## src/rtl/noc_pkg.sv

```systemverilog
// Shared NoC definitions: flit layout, flit types and NI FSM states.
// Used by the network interface and the router ports.
package noc_pkg;

    localparam int FLIT_DATA_WIDTH = 32;
    localparam int NOC_ID_BITS = 4;
    localparam int NOC_PAYLOAD_W = FLIT_DATA_WIDTH - 2 * NOC_ID_BITS - 2;

    typedef enum logic [1:0] {
        HEAD     = 2'd0,
        BODY     = 2'd1,
        TAIL     = 2'd2,
        HEADTAIL = 2'd3
    } flit_type_e;

    typedef struct packed {
        logic [NOC_ID_BITS-1:0]   dest;
        logic [NOC_ID_BITS-1:0]   src;
        flit_type_e               ftype;
        logic [NOC_PAYLOAD_W-1:0] payload;
    } flit_t;

    typedef enum logic {
        I_IDLE = 1'b0,
        I_PKT  = 1'b1
    } inj_state_e;

    typedef enum logic {
        E_IDLE = 1'b0,
        E_PKT  = 1'b1
    } ej_state_e;

endpackage

```

## src/rtl/credit_counter.sv

```systemverilog
// Credit counter for one downstream buffer; starts full, flags
// returns that would exceed the granted number of slots.
module credit_counter #(
    parameter int CREDITS = 4,
    parameter int CW      = $clog2(CREDITS + 1)
) (
    input  logic          clk,
    input  logic          reset,
    input  logic          consume,
    input  logic          ret,
    output logic [CW-1:0] count,
    output logic          nonzero,
    output logic          overflow
);

    localparam logic [CW-1:0] FULL = CW'(CREDITS);

    assign nonzero  = (count != '0);
    assign overflow = ret && !consume && (count == FULL);

    always_ff @(posedge clk or negedge reset) begin
        if (!reset) begin
            count <= FULL;
        end else if (consume && !ret) begin
            count <= count - 1'b1;
        end else if (ret && !consume && !overflow) begin
            count <= count + 1'b1;
        end
    end

endmodule

```

## src/rtl/network_interface.sv

```systemverilog
// Local-port network interface: packetises core words into flits
// and reassembles ejected flits, flagging bad traffic.
module network_interface
    import noc_pkg::*;
#(
    parameter int NUM_ROUTERS    = 16,
    parameter int ROUTER_ID      = 0,
    parameter int CREDITS        = 4,
    parameter int ROUTER_ID_BITS = $clog2(NUM_ROUTERS),
    parameter int PAYLOAD_W      = FLIT_DATA_WIDTH - 2 * ROUTER_ID_BITS - 2
) (
    input  logic                       clk,
    input  logic                       reset,
    input  logic                       core_valid,
    output logic                       core_ready,
    input  logic [PAYLOAD_W-1:0]       core_data,
    input  logic [ROUTER_ID_BITS-1:0]  core_dest,
    input  logic                       core_last,
    output logic [FLIT_DATA_WIDTH-1:0] inj_data,
    output logic                       inj_valid,
    input  logic                       credit_return,
    input  logic [FLIT_DATA_WIDTH-1:0] ej_data_in,
    input  logic                       ej_valid_in,
    output logic                       ej_valid,
    output logic [PAYLOAD_W-1:0]       ej_payload,
    output logic [ROUTER_ID_BITS-1:0]  ej_src,
    output logic                       ej_last,
    output logic                       err_misroute,
    output logic                       err_protocol,
    output logic                       err_credit,
    output logic [15:0]                pkt_rx_count
);

    localparam int FW = FLIT_DATA_WIDTH;
    localparam int RB = ROUTER_ID_BITS;
    localparam int PW = PAYLOAD_W;
    localparam int CW = $clog2(CREDITS + 1);
    localparam logic [RB-1:0] MY_ID = RB'(ROUTER_ID);

    logic          hs;
    logic          credit_ovf;
    logic [CW-1:0] credit_cnt;

    assign hs = core_valid && core_ready;

    credit_counter #(
        .CREDITS(CREDITS)
    ) u_credit (
        .clk     (clk),
        .reset   (reset),
        .consume (hs),
        .ret     (credit_return),
        .count   (credit_cnt),
        .nonzero (core_ready),
        .overflow(credit_ovf)
    );

    inj_state_e    inj_st;
    logic [RB-1:0] dest_q;
    logic [RB-1:0] inj_dest;
    flit_type_e    inj_type;

    always_comb begin
        inj_dest = core_dest;
        inj_type = HEAD;
        if (inj_st == I_IDLE) begin
            inj_dest = core_dest;
            inj_type = core_last ? HEADTAIL : HEAD;
        end else begin
            inj_dest = dest_q;
            inj_type = core_last ? TAIL : BODY;
        end
    end

    always_ff @(posedge clk or negedge reset) begin
        if (!reset) begin
            inj_st     <= I_IDLE;
            dest_q     <= '0;
            inj_valid  <= 1'b0;
            inj_data   <= '0;
            err_credit <= 1'b0;
        end else begin
            inj_valid <= hs;
            if (hs) begin
                inj_data <= {inj_dest, MY_ID, inj_type, core_data};
                if (inj_st == I_IDLE) begin
                    dest_q <= core_dest;
                end
                inj_st <= core_last ? I_IDLE : I_PKT;
            end
            if (credit_ovf) begin
                err_credit <= 1'b1;
            end
        end
    end

    ej_state_e     ej_st;
    logic [RB-1:0] src_q;
    logic [RB-1:0] e_dest;
    logic [RB-1:0] e_src;
    flit_type_e    e_type;
    logic [PW-1:0] e_pay;

    assign e_dest = ej_data_in[FW-1 -: RB];
    assign e_src  = ej_data_in[FW-1-RB -: RB];
    assign e_type = flit_type_e'(ej_data_in[PW+1:PW]);
    assign e_pay  = ej_data_in[PW-1:0];

    always_ff @(posedge clk or negedge reset) begin
        if (!reset) begin
            ej_st        <= E_IDLE;
            src_q        <= '0;
            ej_valid     <= 1'b0;
            ej_payload   <= '0;
            ej_src       <= '0;
            ej_last      <= 1'b0;
            err_misroute <= 1'b0;
            err_protocol <= 1'b0;
            pkt_rx_count <= '0;
        end else begin
            ej_valid <= 1'b0;
            ej_last  <= 1'b0;
            if (ej_valid_in) begin
                if (e_dest != MY_ID) begin
                    err_misroute <= 1'b1;
                end
                unique case (e_type)
                    HEAD: begin
                        // an open packet is abandoned, not counted
                        if (ej_st == E_PKT) err_protocol <= 1'b1;
                        src_q      <= e_src;
                        ej_st      <= E_PKT;
                        ej_valid   <= 1'b1;
                        ej_payload <= e_pay;
                        ej_src     <= e_src;
                    end
                    HEADTAIL: begin
                        if (ej_st == E_PKT) err_protocol <= 1'b1;
                        ej_st        <= E_IDLE;
                        ej_valid     <= 1'b1;
                        ej_last      <= 1'b1;
                        ej_payload   <= e_pay;
                        ej_src       <= e_src;
                        pkt_rx_count <= pkt_rx_count + 16'd1;
                    end
                    BODY: begin
                        if (ej_st == E_PKT) begin
                            ej_valid   <= 1'b1;
                            ej_payload <= e_pay;
                            ej_src     <= src_q;
                        end else begin
                            err_protocol <= 1'b1;
                        end
                    end
                    TAIL: begin
                        if (ej_st == E_PKT) begin
                            ej_st        <= E_IDLE;
                            ej_valid     <= 1'b1;
                            ej_last      <= 1'b1;
                            ej_payload   <= e_pay;
                            ej_src       <= src_q;
                            pkt_rx_count <= pkt_rx_count + 16'd1;
                        end else begin
                            err_protocol <= 1'b1;
                        end
                    end
                endcase
            end
        end
    end

endmodule

```

## config.mk

```make
export PLATFORM = asap7
export DESIGN_NAME = network_interface
export DESIGN_NICKNAME = d
export VERILOG_FILES = /design/src/rtl/noc_pkg.sv /design/src/rtl/credit_counter.sv /design/src/rtl/network_interface.sv
export SDC_FILE = /design/constraint.sdc
export NUM_CORES = 1
export LEC_CHECK = 0
export ABC_CLOCK_PERIOD_IN_PS = 200
export BUFFER_PORTS_ARGS = -buffer_cell BUFx4_ASAP7_75t_R
export CORE_MARGIN = 0.75
export CORE_UTILIZATION = 40
export CORNER = BC
export CTS_BUF_LIST = BUFx4_ASAP7_75t_R BUFx8_ASAP7_75t_R BUFx16f_ASAP7_75t_R
export CTS_CLUSTER_DIAMETER = 25
export DETAILED_ROUTE_END_ITERATION = 8
export PLACE_DENSITY = 0.66
export REMOVE_ABC_BUFFERS = 1
export SLEW_MARGIN = 20
export SYNTH_ARGS = -nofsm -noshare
export SYNTH_HDL_FRONTEND = slang
export SYNTH_SLANG_ARGS = --single-unit
```

## constraint.sdc

```tcl
# times in ps, capacitances in fF
create_clock -name clk -period 200 [get_ports clk]
set_input_delay 20 -clock clk [delete_from_list [all_inputs] [get_ports clk]]
set_output_delay 20 -clock clk [all_outputs]
set_load 2 [all_outputs]
```

* Word level (Yosys, flattened, before mapping)
Cells that the tools add are included.
Word-level totals: register bits after elaboration 89
Cells by class: add/subtract/negate cells 3, equal/unequal tests 8, multiplexer cells 22, reduce and logical (&&, ||, !) cells 23
Operator list (number):
- $pmux W22 S2 | 1
- $pmux W16 S2 | 1
- $mux W22 | 1
- $add A16 B1 Y16 const B | 1
- $mux W16 | 1
- $mux W4 | 2
- $pmux W1 S2 | 4
- $pmux W4 S2 | 1
- $reduce_and A2 Y1 | 4
- $mux W1 | 6
- $mux W2 | 3
- $mux W3 | 2
- $reduce_and A3 Y1 | 2
- $reduce_bool A2 Y1 | 3
- $reduce_or A2 Y1 | 3
- $logic_and A1 B1 Y1 | 5
- $eq A2 B2 Y1 const B | 2
- $ne A2 B1 Y1 const B | 2
- $ne A2 B2 Y1 const B | 2
- $reduce_bool A4 Y1 | 1
- $add A3 B1 Y3 const B | 1
- $eq A3 B3 Y1 const B | 1
- $logic_not A1 Y1 | 3
- $reduce_bool A3 Y1 | 1
- other kinds (3) | 3

* Longest topological paths before layout
Gate-level depths: netlist of run 1.
depth in word-level cells 9, depth in mapped cells 6

* Hierarchy
Synthesis of run 1 repeated with hierarchy kept, for this count alone.
Unflattened totals: cells, all modules 381, area total of the unflattened synthesis 56.702 µm²
By module, submodules not included:
- network_interface | times used 1, cells each 357, area an instance 53.654 µm²
- credit_counter | times used 1, cells each 24, area an instance 3.047 µm²

* Worst setup path after synthesis of run 1
No wires, ideal clock.
path type reg-to-reg, start register pkt_rx_count[1], end register pkt_rx_count[9], clock period less this slack 185.7 ps, path buffers 1, setup time 14.7 ps, slack 14.3 ps, cell stages (with the launch flop) 6, arrival 171.1 ps, cells stage by stage DFFASRHQNx1 > OR3x1 > OR4x1 > BUFx3 > OR4x1 > XNOR2x2
Between the ends: word-level cells in the longest chain between the ends 3
RTL lines:
- start, declared | RTL line network_interface.sv:31 | output logic [15:0] pkt_rx_count
- start signal, assigned | RTL line network_interface.sv:144 | pkt_rx_count <= pkt_rx_count + 16'd1;
- start signal, assigned | RTL line network_interface.sv:162 | pkt_rx_count <= pkt_rx_count + 16'd1;
- $add A16 B1 Y16 * | RTL line network_interface.sv:144, network_interface.sv:162
- $mux W16 | RTL line network_interface.sv:156 | if (ej_st == E_PKT) begin
- $pmux W16 S2 * | RTL line network_interface.sv:127 | unique case (e_type)
Every way passes the cells marked *; elsewhere a longest branch is shown, timed or not. The select of a mux whose other input is x is not followed. A chain may end at the register's enable or synchronous reset.

* Final worst setup path of run 1
start register pkt_rx_count[2], end register pkt_rx_count[15]
The elaborated chain is that of the path after synthesis.

==> qor.yml, run 1 <==
synth_area_leaders: "DFFASRHQNx1 56%, INVx1 6.3%, AO21x1 5.8%"
ys_warn_count: 1
grt_pass1_wl_microns: 1951
outcome: "complete, no violations"
fin_crit_sh_pct: 96.24
max_stage_delay_ps: 47
seqPwrFrac_pct: 37.7
fp.dieH_microns: 13.48
cp.arrival_ps: 226
power.switching_w: 0.0008216
drt_first_iter_violations: 120
vias_per_cell: 5.747
cts-root-buf: "BUFx4"
drive_gt1_share_pct: 44.44
synth_area_sq_um: 57.45
hp-class: "in2reg"
cp-end-kind: "register"
period_minus_slack_ps: 192.5
synth-simple-area-share_pct: 14.67
maxSlewViolCount: 0
clock_latency_ps: 47
yosysUniqueCellTypes: 29
final_cell_area_sq_um: 83.19
crit_chain: "OR3x1, OR4x1, OR4x1, XNOR2x2"
grt_overflow: 0
worst-setup-path-type: "reg2reg"
synth_comb_area_leader: "simple AND/OR/NAND/NOR gates"
r2r_setup_slack_ps: 8
synth_compound_area_share_pct: 14.42
dieArea_sq_um: 181.8
cp_slowest_cell: "DFFASRHQNx1"
leakagePower_nw: 41.08
synth_top_area_share_pct: 56.09
syn-instance-count: 387
fmax_mhz: 5195
rsz0062_at_grt: "no"
start_util_pct: 40.52
cts_tree: "built"
via_count: 4385
die_w_microns: 13.48
yosysTopAreaCell: "DFFASRHQNx1"
fillers: 766
tightest_slew_ps: 100.7
hold_violations: 0
grt_max_degree: 39
power_w: 0.002507
startpoint_type: "register"
path_max_fanout: 9
wl_microns: 1179
required_ps: 234
synth-seq-cells: 85
setup_violations: 0
p_int_w: 0.001685
areaGrowthSynthToFinish_pct: 44.82
synth_flop_cell: "DFFASRHQNx1"
final_net_count: 735
coreArea_sq_um: 141.8
comb_power_share_pct: 46.3
grt_pass1_vias: 4414
avgSynthCellArea_sq_um: 0.1484
n_antenna_cell: 0
drtPass1Iterations: 4
ios: 145
clk_pin_slew_ps: 18
synth_fa_ha_area_share_pct: 0
wl_per_cell_microns: 1.545
row_count: 44
gr-usage-all-layers_pct: 8.370
async_reset_ff_share_pct: 100.0
cap_violations: 0
clockBufferDepth: 2
placed_cell_area_sq_um: 77.32
slew_headroom_pct: 68.53
ant_nets: 0
path_common_cell: "OR4x1"
numCtsBuffers: 9
dp_hpwl_microns: 864.6
powerDensity_nw_per_um2: 30140
globalplace.congestion: 0.5706
htree_levels: 3
cts_sinks: 85
fin_skew_ps: 2.859
drcViolationCount: 0
vdd_drop_max_v: 0.007229
ys_seq_area_share_pct: 56.09
clock_power_share_pct: 15.9
synth-xor-area-share_pct: 5.076
switching_share_pct: 32.77
io_buffers: 140
-- cell families after synthesis --
group / count (synthesis)
buffers and inverters: 107
DFF: 85
AOI/OAI and AO/OA: 82
other: 2
and+or+nand+nor: 93
xor gates and xnor gates: 18
-- area by class of cell --
class,instances,area (sq um),area share (%)
flip-flops and latches,85,32.22,38.73
multi-input cells,193,19.62,23.59
repair buffers,208,19.42,23.34
tie cells,89,3.893,4.679
inverters,85,3.762,4.522
well taps,88,2.566,3.084
clock buffers,14,1.648,1.980
clock inverters,1,0.05832,0.07010
-- power groups by stage --
stage | logic (W) | clock network [W] | registers [W]
floorplan | 0.000640 | 0 | 0.000968
global placement | 0.00112 | 0 | 0.000966
detailed placement | 0.00113 | 0 | 0.000968
CTS | 0.00116 | 0.000407 | 0.000947
global route | 0.00122 | 0.000426 | 0.000957
finish | 0.00116 | 0.000399 | 0.000946
-- worst paths after layout --
path / from / end / cells past startpoint
worst max-delay path: pkt_rx_count[2] / pkt_rx_count[15] / 4
min in group asynchronous: reset / pkt_rx_count[9] / 3
max in group asynchronous: reset / ej_st / 4
worst min-delay path: ej_data_in[3] / ej_payload[3] / 3
worst max register to register: pkt_rx_count[2] / pkt_rx_count[15] / 4
worst min register to register: ej_src[0] / ej_src[0] / 1
-- flip-flops by register name, summed over array words and instances (netlist names), 3 cells and up --
name and flops:
inj_data 25, ej_payload 22, pkt_rx_count 16, ej_src 4, src_q 4, dest_q 3, u_credit.count 3
-- layout by cell type, fill, tap and decap left out --
cell type and instances:
AND2x2 28, AND3x1 28, AND4x1 2, AO211x2 1, AO21x1 38, AO21x2 19
AOI211x1 1, AOI21x1 7, BUFx2 56, BUFx3 12, BUFx4 151, BUFx8 3
DFFASRHQNx1 85, INVx1 83, INVx2 2, INVx3 1, NAND2x1 13, NAND3x1 1
OA211x2 6, OA21x2 5, OAI21x1 5, OR3x1 10, OR4x1 9, OR5x1 2
TIEHIx1 85, TIELOx1 4, XNOR2x1 2, XNOR2x2 15, XOR2x2 1
-- synthesized netlist by cell type, types with 5 or more instances --
library cell,count
NAND2x1,13
INVx1,83
OA211x2,6
OR4x1,9
BUFx2,18
AOI21x1,7
XNOR2x2,15
OA21x2,5
AND3x1,28
OAI21x1,5
AND2x2,28
AO21x2,19
OR3x1,10
AO21x1,38
DFFASRHQNx1,85
-- what timing repair did --
action                                  in CTS  in global routing
endpoints found under the hold margin       77                 19
gates resized for setup                      0                  0
setup buffers                                1                  0
endpoints found under the setup margin       1                  0
hold buffers                                37                 19
-- routing by layer --
layer	vias up	global-route usage [%]	wire [microns]	part of all wire, %
M7	-	0.2543	4	0.34
M6	2	0	0	0
M5	2	4.855	97	8.2
M4	108	3.217	103	8.7
M3	268	16.12	559	47
M2	2317	17.06	414	35
M1	1688	-	-	-
-- per-stage QoR --
step | cells | hold slack, ps | utilization (%) | setup WS (ps) | TNS (ps)
6_report | 763 | 2.887 | 58.68 | 7.510 | 0
5_1_grt | 763 | 0.02653 | 58.68 | 0.4026 | 0
4_1_cts | 744 | 0.1558 | 57.70 | 7.659 | 0
3_5_place_dp | 691 | 35.20 | 54.54 | 11.22 | 0
3_3_place_gp | 691 | 35.21 | 54.54 | 13.44 | 0
2_1_floorplan | 452 | -5.792 | - | -77.51 | -1713
-- critical path, delay by kind of cell, from the launching register on --
kind	cells	cell delay, ps
xor+xnor	1	21
flops	1	47
simple gates	3	110
Note: power is estimated with default switching activity, not from simulation.
==> run 2, diff against run 1 <==
--- a/config.mk
+++ b/config.mk
@@ -10,7 +10,7 @@
 export CORE_MARGIN = 0.75
 export CORE_UTILIZATION = 40
 export CORNER = BC
-export CTS_BUF_LIST = BUFx4_ASAP7_75t_R BUFx8_ASAP7_75t_R BUFx16f_ASAP7_75t_R
+export CTS_BUF_LIST = BUFx2_ASAP7_75t_R
 export CTS_CLUSTER_DIAMETER = 25
 export DETAILED_ROUTE_END_ITERATION = 8
 export PLACE_DENSITY = 0.66
==> run 2 against run 1 <==
Clock power is 30% lower; worst setup slack got worse by 0.78 ps; critical path depth is the same; critical endpoint unchanged; sequential share of layout area decreased by 0.11 points; highest routed layer unchanged; cell area grew 0.28%; utilization increased by 0.16 points; clock skew increased by 1.2 ps; hold slack better by 3.6 ps; register-to-register slack about the same; count of clock-buffer cells in the layout down 3.
==> qor.yml, run 2 (same netlist as run 1, synthesis figures left out) <==
setup_tns_ps: 0  # unchanged
startpoint_type: "register"
numCtsBuffers: 9  # unchanged
cp_slowest_cell: "DFFASRHQNx1"
dieArea_sq_um: 181.8  # unchanged
placed_cell_area_sq_um: 77.32  # unchanged
row_count: 44  # unchanged
cts-root-buf: "BUFx2"
gr-usage-all-layers_pct: 8.485  # +0.11 points
vias_per_cell: 5.724  # -0.40%
start_util_pct: 40.52  # unchanged
io_buffers: 140  # unchanged
wl_microns: 1195  # +1.4%
worst-setup-path-type: "reg2reg"
ant_nets: 0  # unchanged
slew_headroom_pct: 59.09  # -9.4 points
die_w_microns: 13.48  # unchanged
setup_ws_ps: 6.728  # -0.7818 ps
leakagePower_nw: 40.91  # -0.40%
rsz0062_at_grt: "no"
r2r-start: "pkt_rx_count[2]"
reg2reg_to: "pkt_rx_count[15]"
final_cell_area_sq_um: 83.43  # +0.28%
ios: 145  # unchanged
path_common_cell: "OR4x1"
path_max_fanout: 9  # unchanged
cts_tree: "built"
top_register: "inj_data"
drive_gt1_share_pct: 45.41  # +0.97 points
hp-class: "in2async"
crit_chain: "OR3x1, OR4x1, OR4x1, XNOR2x2"
fin_crit_sh_pct: 96.64  # +0.39 points
maxSlewViolCount: 0  # unchanged
vdd_drop_max_v: 0.007098  # -1.8%
cp-end-kind: "register"
wl_per_cell_microns: 1.542  # -0.21%
clock_latency_ps: 47  # about the same
reg2reg_depth: 4  # unchanged
fp.dieH_microns: 13.48  # unchanged
hold_violations: 0  # unchanged
clk_pin_slew_ps: 26  # +8 ps
final_common_cell: "BUFx4"
cp_num_buf_inv: 0  # unchanged
grt_pass1_wl_microns: 1981  # +1.5%
final_cell_mix: "140 x BUFx4, 85 x DFFASRHQNx1, 85 x TIEHIx1"
globalplace.congestion: 0.5706  # unchanged
via_count: 4436  # +1.2%
n_antenna_cell: 0  # unchanged
powerDensity_nw_per_um2: 28700  # -4.8%
drtPass1Iterations: 4  # unchanged
final_net_count: 747  # +1.6%
setup_violations: 0  # unchanged
dp_hpwl_microns: 864.6  # unchanged
instances_no_fill: 775  # +1.6%
outcome: "complete, no violations"
required_ps: 235  # about the same
cap_violations: 0  # unchanged
final_util_pct: 58.84  # +0.16 points
pre_cts_ws_ps: 11.22  # unchanged
grt_overflow: 0  # unchanged
fmax_mhz: 5174  # -0.40%
htree_levels: 3  # unchanged
post-place-cells: 691  # unchanged
coreArea_sq_um: 141.8  # unchanged
grt_pass1_vias: 4598  # +4.2%
drcViolationCount: 0  # unchanged
areaGrowthSynthToFinish_pct: 45.23
cp.arrival_ps: 228  # +2 ps
drt_first_iter_violations: 118  # -1.7%
cts_sinks: 85  # unchanged
grt_max_degree: 39  # unchanged
cpLargestDelayFamily: "simple AND/OR/NAND/NOR gates"
largest_register_ff_count: 25  # unchanged
fin_skew_ps: 4.083  # +1.224 ps
clockBufferDepth: 2  # unchanged
r2r_setup_slack_ps: 7  # about the same
max_stage_delay_ps: 49  # +2 ps
tightest_slew_ps: 130.9  # +30.19 ps
top_regs: "inj_data (25), ej_payload (22), pkt_rx_count (16)"
period_minus_slack_ps: 193.3  # +0.7818 ps
run 2: changes by cell type in the layout (fill, tap and decap cells not counted):
cell    previous run  this run
BUFx2             56        79
BUFx4            151       140
BUFx8              3         0
INVx2              2         5
BUFx3             12        11
BUFx4f             0         1
run 2: how the worst max path moves through the flow:
stage / startpoint / endpoint / cells after the start
finish: pkt_rx_count[2] / pkt_rx_count[15] / 4
CTS: u_credit.count[2] / core_ready / 3
floorplan: u_credit.count[1] / dest_q[0] / 5
detailed placement: pkt_rx_count[2] / pkt_rx_count[15] / 4
global route: u_credit.count[2] / core_ready / 3
global placement: pkt_rx_count[2] / pkt_rx_count[15] / 4
run 2: worst reg2reg max path: stages, from the launching register on:
cell and delay [ps]:
DFFASRHQNx1 49, OR3x1 31, OR4x1 47, OR4x1 34
XNOR2x2 21
run 2: stage by stage:
stage          power [W]  hold slack [ps]
3_3_place_gp    0.002090            35.21
4_1_cts         0.002408          0.08030
5_1_grt         0.002491            1.661
6_report        0.002395            6.525
3_5_place_dp    0.002097            35.20
2_1_floorplan   0.001608           -5.792
run 2: per-layer routing:
layer	up-vias	routed length, microns	track usage, %
M1	1712	-	-
M3	272	572	16.40
M5	2	95	4.994
M2	2338	418	17.37
M7	-	4	0.2543
M6	2	0	0
M4	110	104	3.039
run 2: cell type report:
class | instances | area, sq um
tap | 88 | 2.566
sequential | 85 | 32.22
tie | 89 | 3.893
fill | 766 | 58.35
inverter | 85 | 3.762
clock buffer | 11 | 0.8019
multi-input combinational | 193 | 19.62
timing repair buffer | 220 | 20.32
clock inverter | 4 | 0.2333
run 2: timing repair:
action | CTS | global route
hold endpoints to repair | 101 | 4
gates resized for setup | 0 | 1
endpoints found under the setup margin | 1 | 1
setup buffers | 1 | 0
pin swaps | 0 | 1
hold buffers | 65 | 3
run 2: where the power goes:
group / leakage, nW / internal, W / switching, W
combinational: 30.5 / 0.000644 / 0.000526
clock: 0.609 / 0.0000793 / 0.000202
sequential: 9.84 / 0.000845 / 0.0000984
total: 40.9 / 0.00157 / 0.000826
==> run 3, diff against run 2 <==
--- a/config.mk
+++ b/config.mk
@@ -15,6 +15,7 @@
 export DETAILED_ROUTE_END_ITERATION = 8
 export PLACE_DENSITY = 0.66
 export REMOVE_ABC_BUFFERS = 1
+export SETUP_SLACK_MARGIN = 10.0
 export SLEW_MARGIN = 20
 export SYNTH_ARGS = -nofsm -noshare
 export SYNTH_HDL_FRONTEND = slang
==> run 3 against run 2 <==
Total power is 1.9% higher; critical path type unchanged; maximum frequency up 5.0%; combinational power grew 3%; non-clock buffer count is 5 higher; largest cell class unchanged; sequential cell count is the same; critical endpoint is now pkt_rx_count[12]; sequential share of layout area down 0.27 points; worst setup slack improved by 9.1 ps; hold slack improved by 0.51 ps; highest routed layer unchanged.
==> qor.yml, run 3 (same netlist as run 1, synthesis figures left out) <==
cap_violations: 0  # unchanged
worst-setup-path-type: "reg2reg"
startpoint_type: "register"
io_buffers: 140  # unchanged
coreArea_sq_um: 141.8  # unchanged
clock_latency_ps: 48  # about the same
fp.dieH_microns: 13.48  # unchanged
fmax_mhz: 5430  # +5.0%
vias_per_cell: 5.785  # +1.1%
outcome: "complete, no violations"
final_util_pct: 59.26  # +0.41 points
globalplace.congestion: 0.5706  # unchanged
grt_max_degree: 39  # unchanged
dieArea_sq_um: 181.8  # unchanged
fin_crit_sh_pct: 92.07  # -4.6 points
gr-usage-all-layers_pct: 8.492  # about the same
die_w_microns: 13.48  # unchanged
cpLargestDelayFamily: "simple AND/OR/NAND/NOR gates"
tightest_slew_ps: 131.2  # +0.3011 ps
n_antenna_cell: 0  # unchanged
final_cell_area_sq_um: 84.01  # +0.70%
ant_nets: 0  # unchanged
via_count: 4518  # +1.8%
instances_no_fill: 781  # +0.77%
start_util_pct: 40.52  # unchanged
crit_chain: "OR3x1, OR4x2, OR4x1, XNOR2x2"
cts_sinks: 85  # unchanged
cts_tree: "built"
ios: 145  # unchanged
numCtsBuffers: 9  # unchanged
cp-end-kind: "register"
period_minus_slack_ps: 184.1  # -9.124 ps
fin_skew_ps: 4.185  # +0.1018 ps
final_cell_mix: "140 x BUFx4, 85 x DFFASRHQNx1, 85 x TIEHIx1"
row_count: 44  # unchanged
r2r_setup_slack_ps: 16  # +9 ps
reg2reg_depth: 4  # unchanged
slew_headroom_pct: 59.00  # -0.094 points
max_stage_delay_ps: 49  # about the same
setup_violations: 0  # unchanged
htree_levels: 3  # unchanged
cp_num_buf_inv: 0  # unchanged
final_net_count: 753  # +0.80%
vdd_drop_max_v: 0.007074  # -0.33%
pre_cts_ws_ps: 11.22  # unchanged
final_common_cell: "BUFx4"
setup_ws_ps: 15.85  # +9.124 ps
drcViolationCount: 0  # unchanged
wl_per_cell_microns: 1.551  # +0.56%
cp_slowest_cell: "DFFASRHQNx1"
clockBufferDepth: 2  # unchanged
hp-class: "in2async"
powerDensity_nw_per_um2: 29030  # +1.2%
drt_first_iter_violations: 108  # -8.5%
largest_register_ff_count: 25  # unchanged
grt_pass1_wl_microns: 1984  # +0.15%
grt_overflow: 0  # unchanged
dp_hpwl_microns: 864.6  # unchanged
grt_pass1_vias: 4604  # +0.13%
maxSlewViolCount: 0  # unchanged
cp.arrival_ps: 219  # -9 ps
drtPass1Iterations: 4  # unchanged
crit_cells: 4  # unchanged
top_regs: "inj_data (25), ej_payload (22), pkt_rx_count (16)"
cts-root-buf: "BUFx2"
rsz0062_at_grt: "no"
post-place-cells: 691  # unchanged
placed_cell_area_sq_um: 77.32  # unchanged
wl_microns: 1211  # +1.3%
clk_pin_slew_ps: 26  # about the same
areaGrowthSynthToFinish_pct: 46.24
drive_gt1_share_pct: 45.89  # +0.47 points
top_register: "inj_data"
hold_violations: 0  # unchanged
required_ps: 235  # about the same
path_max_fanout: 5  # -4
leakagePower_nw: 41.51  # +1.5%
## run 3: cell types whose count changed in the layout (fill, tap and decap cells not counted), sizes merged
cell,before,now
BUF,231,236
OR4,9,10
## run 3: through the flow
stage	TNS (ps)	total power [W]	hold slack [ps]
floorplan	-1713	0.001608	-5.792
global placement	0	0.002090	35.21
detailed placement	0	0.002097	35.20
CTS	0	0.002410	0.08030
global route	0	0.002533	1.561
finish	0	0.002439	7.035
## run 3: worst paths after layout
kind                                  from               end
setup / recovery           pkt_rx_count[2]  pkt_rx_count[12]
hold / removal                       reset      inj_data[22]
hold reg to reg                  ej_src[1]         ej_src[1]
setup reg to reg           pkt_rx_count[2]  pkt_rx_count[12]
min in group clk             core_data[11]      inj_data[11]
max in group asynchronous            reset      inj_data[19]
## run 3: repair_timing
| action | CTS | global route |
|---|---|---|
| setup buffers | 1 | 5 |
| pin swaps | 0 | 2 |
| gates resized for setup | 2 | 1 |
| endpoints found under the hold margin | 101 | 4 |
| hold buffers | 65 | 3 |
| cloned | 0 | 1 |
| setup endpoints to repair | 6 | 6 |
## run 3: layout make-up
class / instances / area, sq um
Clock buffer: 11 / 0.8019
Clock inverter: 4 / 0.2333
Fill cell: 768 / 57.77
Inverter: 85 / 3.762
Multi-Input combinational cell: 194 / 19.74
Sequential cell: 85 / 32.22
Tap cell: 88 / 2.566
Tie cell: 89 / 3.893
Timing Repair Buffer: 225 / 20.79
## run 3: power by group
group          switching, W  internal (W)  total (W)
sequential         0.000102      0.000845   0.000947
combinational      0.000535      0.000675    0.00121
clock              0.000202     0.0000793   0.000281
## run 3: metal layers
metal  share of wire [%]  wire length (microns)  track usage (%)  vias up
M1                     -                      -                -     1726
M2                    35                    421            17.35     2388
M3                    48                    581            16.45      290
M4                   8.9                    108            3.039      110
M5                   7.8                     94            4.994        2
M6                     0                      0                0        2
M7                  0.33                      4           0.2543        -
## run 3: worst register-to-register path, delay by kind of cell, from the launching register on
family | cells | stage delay (ps)
flip-flops | 1 | 49
XOR/XNOR | 1 | 21
AND/OR/NAND/NOR | 3 | 103
